[config.mk]
export PLATFORM = asap7
export DESIGN_NAME = ctrl_req_arbiter
export DESIGN_NICKNAME = d
export VERILOG_FILES = /design/src/rtl/ctrl_req_arbiter.sv
export SDC_FILE = /design/constraint.sdc
export NUM_CORES = 1
export LEC_CHECK = 0
export BUFFER_PORTS_ARGS = -buffer_cell BUFx3_ASAP7_75t_R
export CAP_MARGIN = 5
export CORE_UTILIZATION = 40
export CORNER = BC
export CTS_CLUSTER_DIAMETER = 20
export DETAILED_ROUTE_END_ITERATION = 10
export PLACE_DENSITY = 0.81
export SKIP_LAST_GASP = 1
export SLEW_MARGIN = 5
export SYNTH_ARGS = -nofsm -noshare
export SYNTH_HDL_FRONTEND = slang
export SYNTH_SLANG_ARGS = --single-unit
export TNS_END_PERCENT = 50
[constraint.sdc]
# times in ps, capacitances in fF
create_clock -name clk -period 350 [get_ports clk]
set_clock_uncertainty 20 [all_clocks]
set_input_delay 35 -clock clk [delete_from_list [all_inputs] [get_ports clk]]
set_output_delay 35 -clock clk [all_outputs]
set_load 2 [all_outputs]
[src/rtl/ctrl_req_arbiter.sv]
// ctrl_req_arbiter: round-robin sharing of the controller command path with in-order read-data return routing
module ctrl_req_arbiter #(
  parameter int NUM_PORTS  = 4,
  parameter int ADDR_WIDTH = 32,
  parameter int DATA_WIDTH = 64,
  parameter int TAG_DEPTH  = 8
) (
  input  logic                             clk,
  input  logic                             rst,
  input  logic                             init_done,
  input  logic                             refresh_pend,
  input  logic [NUM_PORTS-1:0]             req_valid,
  input  logic [NUM_PORTS-1:0]             req_rw,
  input  logic [NUM_PORTS*ADDR_WIDTH-1:0]  req_addr,
  input  logic [NUM_PORTS*DATA_WIDTH-1:0]  req_wdata,
  output logic [NUM_PORTS-1:0]             req_ready,
  output logic                             cmd_valid,
  input  logic                             cmd_ready,
  output logic                             cmd_rw,
  output logic [ADDR_WIDTH-1:0]            cmd_addr,
  output logic [DATA_WIDTH-1:0]            cmd_wdata,
  output logic [$clog2(NUM_PORTS)-1:0]     cmd_port,
  input  logic                             rd_valid_in,
  input  logic [DATA_WIDTH-1:0]            rd_data_in,
  output logic [NUM_PORTS-1:0]             rd_valid,
  output logic [DATA_WIDTH-1:0]            rd_data,
  output logic                             tag_full,
  output logic                             tag_err
);
  localparam int PW = $clog2(NUM_PORTS);
  localparam int TW = $clog2(TAG_DEPTH);
  localparam logic [TW:0] FULL = (TW+1)'(TAG_DEPTH);
  typedef enum logic {ARB, ISSUE} state_t;
  state_t state_q, state_d;
  logic [PW-1:0] rr_ptr_q, rr_ptr_d, win_idx, cmd_port_q, cmd_port_d;
  logic [PW-1:0] tag_mem_q [TAG_DEPTH];
  logic [TW-1:0] wr_ptr_q, wr_ptr_d, rd_ptr_q, rd_ptr_d;
  logic [TW:0] count_q, count_d;
  logic [NUM_PORTS-1:0] elig, rd_valid_q, rd_valid_d;
  logic [ADDR_WIDTH-1:0] cmd_addr_q, cmd_addr_d;
  logic [DATA_WIDTH-1:0] cmd_wdata_q, cmd_wdata_d, rd_data_q, rd_data_d;
  logic cmd_rw_q, cmd_rw_d, tag_full_q, tag_full_d, tag_err_q, tag_err_d;
  logic win_found, accept, fire, push, pop;
  always_comb begin
    elig = '0;
    for (int p = 0; p < NUM_PORTS; p++)
      elig[p] = req_valid[p] & init_done & ~refresh_pend & (~req_rw[p] | (count_q != FULL));
    win_found = 1'b0;
    win_idx = '0;
    // Scan downward so the port closest to rr_ptr is the last, and winning, assignment
    for (int i = NUM_PORTS-1; i >= 0; i--)
      if (elig[(int'(rr_ptr_q) + i) % NUM_PORTS]) begin
        win_found = 1'b1;
        win_idx = PW'((int'(rr_ptr_q) + i) % NUM_PORTS);
      end
    accept = state_q == ARB && win_found;
    fire = state_q == ISSUE && cmd_ready;
    push = fire && cmd_rw_q;
    pop = rd_valid_in && count_q != '0;
    req_ready = accept ? NUM_PORTS'(1) << win_idx : '0;
    state_d = accept ? ISSUE : fire ? ARB : state_q;
    cmd_rw_d = accept ? req_rw[win_idx] : cmd_rw_q;
    cmd_addr_d = accept ? req_addr[win_idx*ADDR_WIDTH +: ADDR_WIDTH] : cmd_addr_q;
    cmd_wdata_d = accept ? req_wdata[win_idx*DATA_WIDTH +: DATA_WIDTH] : cmd_wdata_q;
    cmd_port_d = accept ? win_idx : cmd_port_q;
    rr_ptr_d = !fire ? rr_ptr_q : cmd_port_q == PW'(NUM_PORTS-1) ? '0 : cmd_port_q + PW'(1);
    wr_ptr_d = wr_ptr_q + TW'(push);
    rd_ptr_d = rd_ptr_q + TW'(pop);
    count_d = count_q + (TW+1)'(push) - (TW+1)'(pop);
    tag_full_d = count_d == FULL;
    rd_valid_d = pop ? NUM_PORTS'(1) << tag_mem_q[rd_ptr_q] : '0;
    rd_data_d = pop ? rd_data_in : rd_data_q;
    tag_err_d = tag_err_q | (rd_valid_in & ~pop);
  end
  always_ff @(posedge clk) begin
    if (rst) begin
      state_q <= ARB;
      rr_ptr_q <= '0;
      cmd_rw_q <= 1'b0;
      cmd_addr_q <= '0;
      cmd_wdata_q <= '0;
      cmd_port_q <= '0;
      wr_ptr_q <= '0;
      rd_ptr_q <= '0;
      count_q <= '0;
      tag_full_q <= 1'b0;
      rd_valid_q <= '0;
      rd_data_q <= '0;
      tag_err_q <= 1'b0;
    end else begin
      state_q <= state_d;
      rr_ptr_q <= rr_ptr_d;
      cmd_rw_q <= cmd_rw_d;
      cmd_addr_q <= cmd_addr_d;
      cmd_wdata_q <= cmd_wdata_d;
      cmd_port_q <= cmd_port_d;
      wr_ptr_q <= wr_ptr_d;
      rd_ptr_q <= rd_ptr_d;
      count_q <= count_d;
      tag_full_q <= tag_full_d;
      rd_valid_q <= rd_valid_d;
      rd_data_q <= rd_data_d;
      tag_err_q <= tag_err_d;
    end
  end
  always_ff @(posedge clk)
    if (push) tag_mem_q[wr_ptr_q] <= cmd_port_q;
  assign cmd_valid = state_q == ISSUE;
  assign cmd_rw = cmd_rw_q;
  assign cmd_addr = cmd_addr_q;
  assign cmd_wdata = cmd_wdata_q;
  assign cmd_port = cmd_port_q;
  assign rd_valid = rd_valid_q;
  assign rd_data = rd_data_q;
  assign tag_full = tag_full_q;
  assign tag_err = tag_err_q;
endmodule
==> results of run 1 <==
==> synth_stat cells, types with 2 or more instances <==
cell type and instances:
BUFx3 11, AOI211x1 78, AND3x1 88, OA211x2 78
AO21x1 45, AND2x2 182, NAND2x1 97, OAI21x1 8
OR2x2 7, OR3x1 74, NOR2x1 74, INVx1 195
BUFx6f 10, AOI21x1 4, OR4x1 2, XNOR2x2 5
AO221x1 58, NOR3x1 40, OA21x2 22, AND4x1 7
DFFHQNx1 198, XOR2x2 2, NAND3x1 2, AO32x1 58
BUFx2 114
==> worst reg2reg max path: cells and delay by family, from the launching register on <==
kind	cells	stage delay, ps
and+or+nand+nor	4	110
DFF	1	54
buffers and inverters	5	79
AOI/OAI and AO/OA	4	85
==> worst min path at each step <==
stage,to,slack [ps],cells after the start
detailed placement,tag_mem_q[3][1],25,2
finish,cmd_wdata[43],-9,5
global placement,tag_mem_q[0][0],25,2
floorplan,cmd_addr[10],23,2
global route,cmd_wdata[43],-12,5
CTS,cmd_wdata[25],-42,3
==> power groups by stage <==
stage               sequential [mW]  combinational [mW]  clock, mW
floorplan                      1.30                1.07          0
global placement               1.32                1.52          0
detailed placement             1.32                1.53          0
CTS                            1.29                1.79      0.758
global route                   1.32                2.11      0.787
finish                         1.31                2.07      0.765
==> cell type report <==
type	instances	area [um2]	share of cell area (%)
multi-input combinational	938	101.8	32.47
clock buffer	21	4.345	1.386
tap	154	4.491	1.432
sequential	198	57.80	18.44
timing repair buffer	1683	134.7	42.97
clock inverter	11	1.852	0.5907
inverter	195	8.529	2.721
==> cells by family (layout without fill, tap and decap cells) <==
family | count (synthesis) | in the layout
AOI/OAI and AO/OA | 354 | 354
xor gates and xnor gates | 7 | 7
adders and majority gates | 1 | 1
buffers and inverters | 331 | 1910
DFF | 198 | 198
and+or+nand+nor | 576 | 576
==> per-layer routing <==
| layer | vias to the layer above | wire, um |
|---|---|---|
| M4 | 687 | 1456 |
| M3 | 2770 | 4214 |
| M7 | - | 4 |
| M1 | 8181 | - |
| M6 | 2 | 0 |
| M5 | 4 | 866 |
| M2 | 11290 | 2192 |
==> state kept, by name (all words and copies together) (netlist names), 3 cells and up <==
register,cells
count_q,4
cmd_addr,32
tag_mem_q,16
rd_valid,4
rd_data,64
cmd_wdata,64
rd_ptr_q,3
wr_ptr_q,3
==> metrics by stage <==
stage	utilization (%)	hold slack, ps
after floorplan	-	22.64
after global placement	53.01	25.12
after detailed placement	53.01	25.48
after CTS	62.43	-41.79
after global routing	71.60	-12.50
final	71.60	-8.701
==> what timing repair did <==
item,in CTS,in global routing
hold buffers,447,535
setup endpoints to repair,4,75
gates cloned,1,0
endpoints found under the hold margin,178,165
resized for setup,13,22
setup buffers,20,4
pin swaps,17,8
==> summary.md, run 1 <==
| Metric | Value |
|---|---|
| Part of the power in combinational logic | `50.0%` |
| Hold Violations, Final | `22` |
| Min setup slack post-route | `-10.09 ps` |
| Post-Place Worst Slack | `28.06 ps` |
| Setup TNS Final | `-120.2 ps` |
| Post-synth net total | `1930` |
| IO Pins | `636` |
| Period minus WS final | `360.1 ps` |
| Crit path from | `count_q[0]` |
| Fmax | `2777 MHz` |
| Synth top area share | `32.34%` |
| Detail Route Antenna Nets | `0` |
| Buffers on Ports | `635` |
| GRT overflow | `0` |
| Post-synth ARST share | `0%` |
| Critical path fanouts, max | `73` |
| Clk root buf | `BUFx4` |
| CP max stage cell | `DFFHQNx2` |
| Filler Cell Count | `1489` |
| Crit Path Category | `reg2reg` |
| Via density | `7.167` |
| Worst-path cell chain | `NAND3x2 -> BUFx3 -> OR3x1 -> AO33x2 -> AOI21x1 -> OA21x2 -> BUFx3 -> BUFx3 -> BUFx8 -> AND2x2 -> OR3x1 -> BUFx2 -> AO32x1` |
| Htree depth | `4` |
| DRC violations left | `0` |
| Num CTS Buffers | `17` |
| Critical Path End | `cmd_addr[5]` |
| WL/cell | `2.729 um` |
| Antenna Cells | `0` |
| Max-slew violations | `0` |
| Die Span X | `23.13 um` |
| Rows | `77` |
| Cell mode on critical path | `BUFx3` |
| Reg clk slew, reported paths | `19 ps` |
| Clock sink count | `198` |
| Cell depth of the worst setup path | `13` |
| HPWL Detailed | `4.392 mm` |
| Post-synthesis simple-gate area fraction | `30.17%` |
| R2R Setup Slk | `-10 ps` |
| Crit path max-delay family | `compound AO/OA/AOI/OAI gates` |
| Most common cell after layout, fill and taps aside | `BUFx2` |
| Sw Share | `34.84%` |
| Sequential power share | `31.6%` |
| First-pass GRT wire length | `9.947 mm` |
| Critical path endpoint category | `flip-flop` |
| Buf/Inv on CP | `5` |
| FF-to-FF path depth | `13` |
| #FFs+latches synth | `198` |
| Die H | `23.13 um` |
| Cells after Synth | `1467` |
| Synth area leader | `DFFHQNx1` |
| Fraction of the mapped netlist area in adder cells | `0.1143%` |
| Failing checks | `hold timing, setup timing` |
| Final period utilization | `102.9%` |
| M4 usage | `7.766%` |
| PD cells | `13240 nW/um2` |
| Status | `finished, violations left` |
| Pint | `2.703 mW` |
| CTS max path bufs | `2` |
| Total power | `4.149 mW` |
| Placement Cell Area | `232.1 um2` |
| Critical Path RT | `389 ps` |
| Largest family of logic cells by synthesized area | `simple AND/OR/NAND/NOR gates` |
| Worst VDD drop | `9250 uV` |
| Compound-cell area share of the yosys netlist | `25.81%` |
| Count of different cell masters after synthesis | `33` |
| Crit path DAT | `399 ps` |
| Area growth syn-to-layout | `75.60%` |
| Crit Reg-Reg Endpoint | `cmd_addr[5]` |
| M3 GRT Util | `29.13%` |
| Finished Layout Cells | `3200` |
| Die ar. | `534.8 um2` |
| Synthesis warning total | `1` |
| RSZ-0062 raised after global routing | `yes` |
| M2 Use GR | `28.36%` |
| CTS tree | `built` |
| Clock share of power | `18.4%` |
| Share of layout cells above drive strength 1 | `66.41%` |
| Avg Cell Area, Syn | `0.1217 um2` |
| GRT Util Overall | `14.70%` |
| P_sw | `1.446 mW` |
| Critical hold path startpoint | `req_wdata[43]` |
| Worst-skew pair later-pin latency | `71 ps` |
| Most frequent cells in the layout | `BUFx2 (983), BUFx3 (675), INVx1 (195)` |
| Final Instance Area | `313.5 um2` |
| Slew headroom | `22.25%` |
| Most used DFF post-synth | `DFFHQNx1` |
| Leak Pwr | `203.3 nW` |
| Most Crowded Layer GR | `M3` |
| Slowest stage delay, CP | `54 ps` |
| Critical path launch point type | `flip-flop` |
| Hold slack final | `-8.701 ps` |
| Max-cap viol count | `0` |
| XOR/XNOR Fraction of Synth Area | `0.6289%` |
| Drt total wl | `8.734 mm` |
| Nets | `3496` |
| Vias after detailed routing | `22934` |
| Sequential share of the synthesized area | `32.34%` |
| # setup viols final | `35` |
| Worst Tran Pin Value | `248.8 ps` |
| Area contributors post-synth | `DFFHQNx1 (32%), AND2x2 (8.9%), AOI211x1 (7.6%)` |
| Total core area | `437.8 um2` |
| Synthesized cell area | `178.5 um2` |
| Dpl cells | `2161` |
| First-pass DRT Iterations | `4` |
| DRT iter0 DRCs | `692` |
| Largest net degree at the start of global routing | `129` |
| Initial core utilization | `40.77%` |
| Vias in the first global route | `18433` |
| Hold WC Path Type | `in2reg` |
| GP Congestion | `0.6082` |
| RR Startpoint | `count_q[0]` |
(Power assumes the default switching activity.)
==> run 2: changes to the inputs <==
==> constraint.sdc (replaced) <==
# times in ps, capacitances in fF
create_clock -name clk -period 350 [get_ports clk]
set_clock_uncertainty 20 [all_clocks]
set_input_delay 35 -clock clk [delete_from_list [all_inputs] [get_ports clk]]
set_output_delay 35 -clock clk [all_outputs]
set_load 1 [all_outputs]
==> summary.md, run 2 (same netlist as run 1, synthesis figures left out) <==
| Metric | Value |
|---|---|
| Fmax | `2814 MHz (was 2777 MHz)` |
| First-pass DRT Iterations | `5 (was 4)` |
| Buffers on Ports | `635 (unchanged)` |
| Die H | `23.13 um (unchanged)` |
| Critical path launch point type | `flip-flop (unchanged)` |
| Die Span X | `23.13 um (unchanged)` |
| Most frequent cells in the layout | `BUFx2 (835), BUFx3 (666), INVx1 (194) (was BUFx2 (983), BUFx3 (675), INVx1 (195))` |
| Worst-path cell chain | `NAND3x2 -> OR3x1 -> AND3x4 -> OA211x2 -> OA211x2 -> BUFx6f -> BUFx3 -> BUFx6f -> AO221x1 -> BUFx2 -> AO32x1 -> BUFx2 (was NAND3x2 -> BUFx3 -> OR3x1 -> AO33x2 -> AOI21x1 -> OA21x2 -> BUFx3 -> BUFx3 -> BUFx8 -> AND2x2 -> OR3x1 -> BUFx2 -> AO32x1)` |
| Worst-skew pair later-pin latency | `66 ps (was 71 ps)` |
| Rows | `77 (unchanged)` |
| Leak Pwr | `193.8 nW (was 203.3 nW)` |
| Via density | `7.171 (was 7.167)` |
| Hold Violations, Final | `0 (was 22)` |
| Most common cell after layout, fill and taps aside | `BUFx2 (unchanged)` |
| HPWL Detailed | `4.347 mm (was 4.392 mm)` |
| Reg clk slew, reported paths | `15 ps (was 19 ps)` |
| WL/cell | `2.665 um (was 2.729 um)` |
| FF-to-FF path depth | `12 (was 13)` |
| Total core area | `437.8 um2 (unchanged)` |
| Period minus WS final | `355.3 ps (was 360.1 ps)` |
| CTS max path bufs | `2 (unchanged)` |
| Filler Cell Count | `1509 (was 1489)` |
| Worst Tran Pin Value | `202.2 ps (was 248.8 ps)` |
| Final Util | `68.58% (was 71.60%)` |
| Vias after detailed routing | `21757 (was 22934)` |
| Slew headroom | `36.82% (was 22.25%)` |
| Min setup slack post-route | `-5.313 ps (was -10.09 ps)` |
| Vias in the first global route | `18399 (was 18433)` |
| GRT overflow | `0 (unchanged)` |
| Critical Path RT | `393 ps (was 389 ps)` |
| Detail Route Antenna Nets | `0 (unchanged)` |
| Area growth syn-to-layout | `68.20% (was 75.60%)` |
| Multi-input gate area | `101.7 um2 (was 101.8 um2)` |
| Nets | `3332 (was 3496)` |
| Htree depth | `4 (unchanged)` |
| Antenna Cells | `0 (unchanged)` |
| Crit Path Category | `reg2reg (unchanged)` |
| Crit path max-delay family | `compound AO/OA/AOI/OAI gates (unchanged)` |
| Sequential cell area | `57.81 um2 (was 57.80 um2)` |
| GP Congestion | `0.6007 (was 0.6082)` |
| Setup TNS Final | `-32.46 ps (was -120.2 ps)` |
| Slowest stage delay, CP | `50 ps (was 54 ps)` |
| Hold slack final | `3.615 ps (was -8.701 ps)` |
| Worst VDD drop | `9692 uV (was 9250 uV)` |
| PD cells | `13170 nW/um2 (was 13240 nW/um2)` |
| Critical path endpoint category | `flip-flop (unchanged)` |
| GRT Util Overall | `14.20% (was 14.70%)` |
| First-pass GRT wire length | `9.656 mm (was 9.947 mm)` |
| Final period utilization | `101.5% (was 102.9%)` |
| Hold WC Path Type | `in2reg (unchanged)` |
| Failing checks | `setup timing (was hold timing, setup timing)` |
| # setup viols final | `12 (was 35)` |
| Max-cap viol count | `0 (unchanged)` |
| Clock sink count | `198 (unchanged)` |
| Share of layout cells above drive strength 1 | `64.51% (was 66.41%)` |
| CP max stage cell | `DFFHQNx2 (unchanged)` |
| Max-slew violations | `0 (unchanged)` |
| CTS tree | `built (unchanged)` |
| DRC violations left | `0 (unchanged)` |
| Cell depth of the worst setup path | `12 (was 13)` |
| Buf/Inv on CP | `5 (unchanged)` |
| IO Pins | `636 (unchanged)` |
| Die ar. | `534.8 um2 (unchanged)` |
| Clk root buf | `BUFx4 (unchanged)` |
| Critical path fanouts, max | `36 (was 73)` |
| Status | `finished, violations left (unchanged)` |
| WHS Path Cells | `5 (unchanged)` |
| Num CTS Buffers | `17 (unchanged)` |
| Drt total wl | `8.086 mm (was 8.734 mm)` |
| Crit path DAT | `398 ps (was 399 ps)` |
| RSZ-0062 raised after global routing | `yes (unchanged)` |
| Largest net degree at the start of global routing | `99 (was 129)` |
| DRT iter0 DRCs | `727 (was 692)` |
| Initial core utilization | `40.77% (unchanged)` |
[run 2: layout make-up]
| cell class | count | area share [%] |
|---|---|---|
| Inverter | 195 | 2.845 |
| Tap cell | 154 | 1.496 |
| Clock inverter | 7 | 0.3739 |
| Multi-Input combinational cell | 938 | 33.86 |
| Sequential cell | 198 | 19.25 |
| Clock buffer | 23 | 1.510 |
| Timing Repair Buffer | 1519 | 40.67 |
[run 2: metal layers]
layer  routed length [um]  part of all wire (%)  up-vias  global-route usage, %
M7                      0                     0        -                      0
M6                      4                 0.049        0                      0
M5                    756                   9.3        8                  5.813
M4                   1355                    17      688                  8.317
M3                   3942                    49     2590                  28.40
M2                   2026                    25    10620                  27.15
M1                      -                     -     7851                      -
[run 2: what timing repair did]
action,CTS,global route
endpoints found under the hold margin,179,82
gates cloned,2,0
pin swaps,3,9
endpoints found under the setup margin,4,38
setup buffers,8,7
resized for setup,13,6
hold buffers,440,393
[run 2: path summary, 6_finish.rpt]
kind | startpoint | end | slack [ps]
setup / recovery | count_q[0] | cmd_wdata[23] | -5
setup reg to reg | count_q[0] | cmd_wdata[23] | -5
hold / removal | rd_valid_in | rd_ptr_q[1] | 4
hold reg to reg | tag_mem_q[3][1] | tag_mem_q[3][1] | 26
[run 2: metrics by stage]
stage	std cells	power, mW	setup slack, ps	cell area (um2)
finish	3034	3.953	-5.313	300.3
global route	3034	4.033	-9.056	300.3
CTS	2634	3.709	-0.9563	270.7
detailed placement	2154	2.777	29.48	231.4
global placement	2154	2.763	33.58	231.4
floorplan	1467	2.307	48.85	178.5
[run 2: tightest hold or removal path, cell delays in order]
cell	delay (ps)
BUFx2	11
BUFx3	14
OAI21x1	15
OAI21x1	9
AND3x1	13
[run 2: power breakdown]
group,internal [mW],switching (mW)
Combinational,1.11,0.817
Clock,0.376,0.347
Sequential,1.16,0.144
==> run 3: changes to the inputs <==
--- a/config.mk
+++ b/config.mk
@@ -12,6 +12,7 @@
 export CTS_CLUSTER_DIAMETER = 20
 export DETAILED_ROUTE_END_ITERATION = 10
 export PLACE_DENSITY = 0.81
+export SETUP_SLACK_MARGIN = 15.0
 export SKIP_LAST_GASP = 1
 export SLEW_MARGIN = 5
 export SYNTH_ARGS = -nofsm -noshare
==> summary.md, run 3 (same netlist as run 1, synthesis figures left out) <==
| Metric | Value |
|---|---|
| First-pass GRT wire length | `9.662 mm (was 9.656 mm)` |
| Worst Tran Pin Value | `213.6 ps (was 202.2 ps)` |
| RSZ-0062 raised after global routing | `yes (unchanged)` |
| Status | `finished, violations left (unchanged)` |
| Reg clk slew, reported paths | `17 ps (was 15 ps)` |
| Die Span X | `23.13 um (unchanged)` |
| Die H | `23.13 um (unchanged)` |
| Vias in the first global route | `18303 (was 18399)` |
| Worst-skew pair later-pin latency | `66 ps (about the same)` |
| Rows | `77 (unchanged)` |
| WL/cell | `2.705 um (was 2.665 um)` |
| IO Pins | `636 (unchanged)` |
| Most frequent cells in the layout | `BUFx2 (971), BUFx3 (658), INVx1 (194) (was BUFx2 (835), BUFx3 (666), INVx1 (194))` |
| DRC violations left | `0 (unchanged)` |
| Detail Route Antenna Nets | `0 (unchanged)` |
| Antenna Cells | `0 (unchanged)` |
| Hold WC Path Type | `in2reg (unchanged)` |
| Final Instance Area | `310.6 um2 (was 300.3 um2)` |
| GRT Util Overall | `14.15% (was 14.20%)` |
| Vias after detailed routing | `23099 (was 21757)` |
| Die ar. | `534.8 um2 (unchanged)` |
| Placement Cell Area | `231.4 um2 (unchanged)` |
| First-pass DRT Iterations | `5 (unchanged)` |
| Critical path endpoint category | `flip-flop (unchanged)` |
| GRT overflow | `0 (unchanged)` |
| Critical path fanouts, max | `31 (was 36)` |
| Final period utilization | `100.0% (was 101.5%)` |
| Largest net degree at the start of global routing | `99 (unchanged)` |
| PD cells | `12840 nW/um2 (was 13170 nW/um2)` |
| Hold slack final | `-0.7455 ps (was 3.615 ps)` |
| Hold Violations, Final | `1 (was 0)` |
| HPWL Detailed | `4.347 mm (unchanged)` |
| Initial core utilization | `40.77% (unchanged)` |
| Crit Path Category | `reg2reg (unchanged)` |
| Drt total wl | `8.568 mm (was 8.086 mm)` |
| Fmax | `2857 MHz (was 2814 MHz)` |
| Failing checks | `hold timing, setup timing (was setup timing)` |
| Critical Path RT | `393 ps (about the same)` |
| Max-cap viol count | `0 (unchanged)` |
| Clk root buf | `BUFx4 (unchanged)` |
| Slew headroom | `33.25% (was 36.82%)` |
| Crit path DAT | `393 ps (was 398 ps)` |
| Filler Cell Count | `1444 (was 1509)` |
| Total power | `3.989 mW (was 3.953 mW)` |
| Share of layout cells above drive strength 1 | `66.16% (was 64.51%)` |
| Finished Layout Cells | `3168 (was 3034)` |
| Dpl cells | `2154 (unchanged)` |
| Buffers on Ports | `635 (unchanged)` |
| Most common cell after layout, fill and taps aside | `BUFx2 (unchanged)` |
| Via density | `7.291 (was 7.171)` |
| Period minus WS final | `350.0 ps (was 355.3 ps)` |
| # setup viols final | `1 (was 12)` |
| DRT iter0 DRCs | `901 (was 727)` |
| Min setup slack post-route | `-0.03048 ps (was -5.313 ps)` |
| Multi-input gate area | `101.6 um2 (was 101.7 um2)` |
| Critical path launch point type | `flip-flop (unchanged)` |
| Clock sink count | `198 (unchanged)` |
| CTS tree | `built (unchanged)` |
| Htree depth | `4 (unchanged)` |
| Total core area | `437.8 um2 (unchanged)` |
| CTS max path bufs | `2 (unchanged)` |
| GP Congestion | `0.6007 (unchanged)` |
| Max-slew violations | `0 (unchanged)` |
| Leak Pwr | `199.4 nW (was 193.8 nW)` |
| Nets | `3466 (was 3332)` |
| Area growth syn-to-layout | `73.99% (was 68.20%)` |
| Sequential cell area | `57.81 um2 (unchanged)` |
| Worst VDD drop | `8362 uV (was 9692 uV)` |
| Num CTS Buffers | `17 (unchanged)` |
run 3: cell count changes in the layout (fill, tap and decap cells not counted), moves of 2 or more:
cell / change
AND3x2: +2
BUFx12f: +3
BUFx2: +136
BUFx3: -8
BUFx4f: +5
BUFx6f: -3
run 3: metal layers:
layer | vias up | track usage [%] | routed length (um)
M1 | 8119 | - | -
M2 | 11418 | 27.98 | 2148
M3 | 2823 | 28.05 | 4114
M4 | 723 | 7.657 | 1425
M5 | 10 | 5.753 | 867
M6 | 6 | 0 | 4
M7 | - | 0 | 9
run 3: layout make-up:
type | count | area share (%)
clock inverters | 7 | 0.3615
clock buffers | 23 | 1.460
well taps | 154 | 1.446
inverters | 195 | 2.751
repair buffers | 1653 | 42.65
flip-flops and latches | 198 | 18.61
multi-input cells | 938 | 32.72
run 3: path summary, 6_finish.rpt:
| kind | from | end | slack, ps | depth (start not counted) |
|---|---|---|---|---|
| setup reg to reg | count_q[2] | cmd_addr[11] | -0.03 | 12 |
| hold reg to reg | tag_mem_q[3][1] | tag_mem_q[3][1] | 26 | 2 |
| hold / removal | req_wdata[209] | cmd_wdata[17] | -0.7 | 6 |
| setup / recovery | count_q[2] | cmd_addr[11] | -0.03 | 12 |
run 3: worst max-delay path, stage by stage (launching register included):
cell and delay (ps):
DFFHQNx2 50, NAND3x2 21, OR3x1 19, AND3x2 28, OA211x2 22, OA211x2 24, NAND2x2 11, BUFx3 18
BUFx3 19, BUFx6f 18, OR3x1 33, AO32x1 23, BUFx2 14
run 3: stage by stage:
step	TNS (ps)	worst slack (ps)	utilization, %
after floorplan	0	48.85	-
after global placement	0	33.58	52.84
after detailed placement	0	29.48	52.84
after CTS	0	5.639	61.93
after global routing	-26.18	-4.240	70.94
final	-0.03048	-0.03048	70.94
run 3: what timing repair did:
| item | CTS | global route |
|---|---|---|
| setup endpoints to repair | 4 | 85 |
| setup buffers | 11 | 2 |
| hold buffers | 440 | 529 |
| gates cloned | 2 | 0 |
| gates resized for setup | 16 | 18 |
| hold endpoints to repair | 179 | 99 |
| pin swaps | 8 | 15 |
run 3: power by group:
group	switching, mW	total [mW]	internal (mW)
Combinational	0.837	1.96	1.12
Sequential	0.149	1.31	1.16
Clock	0.345	0.721	0.376
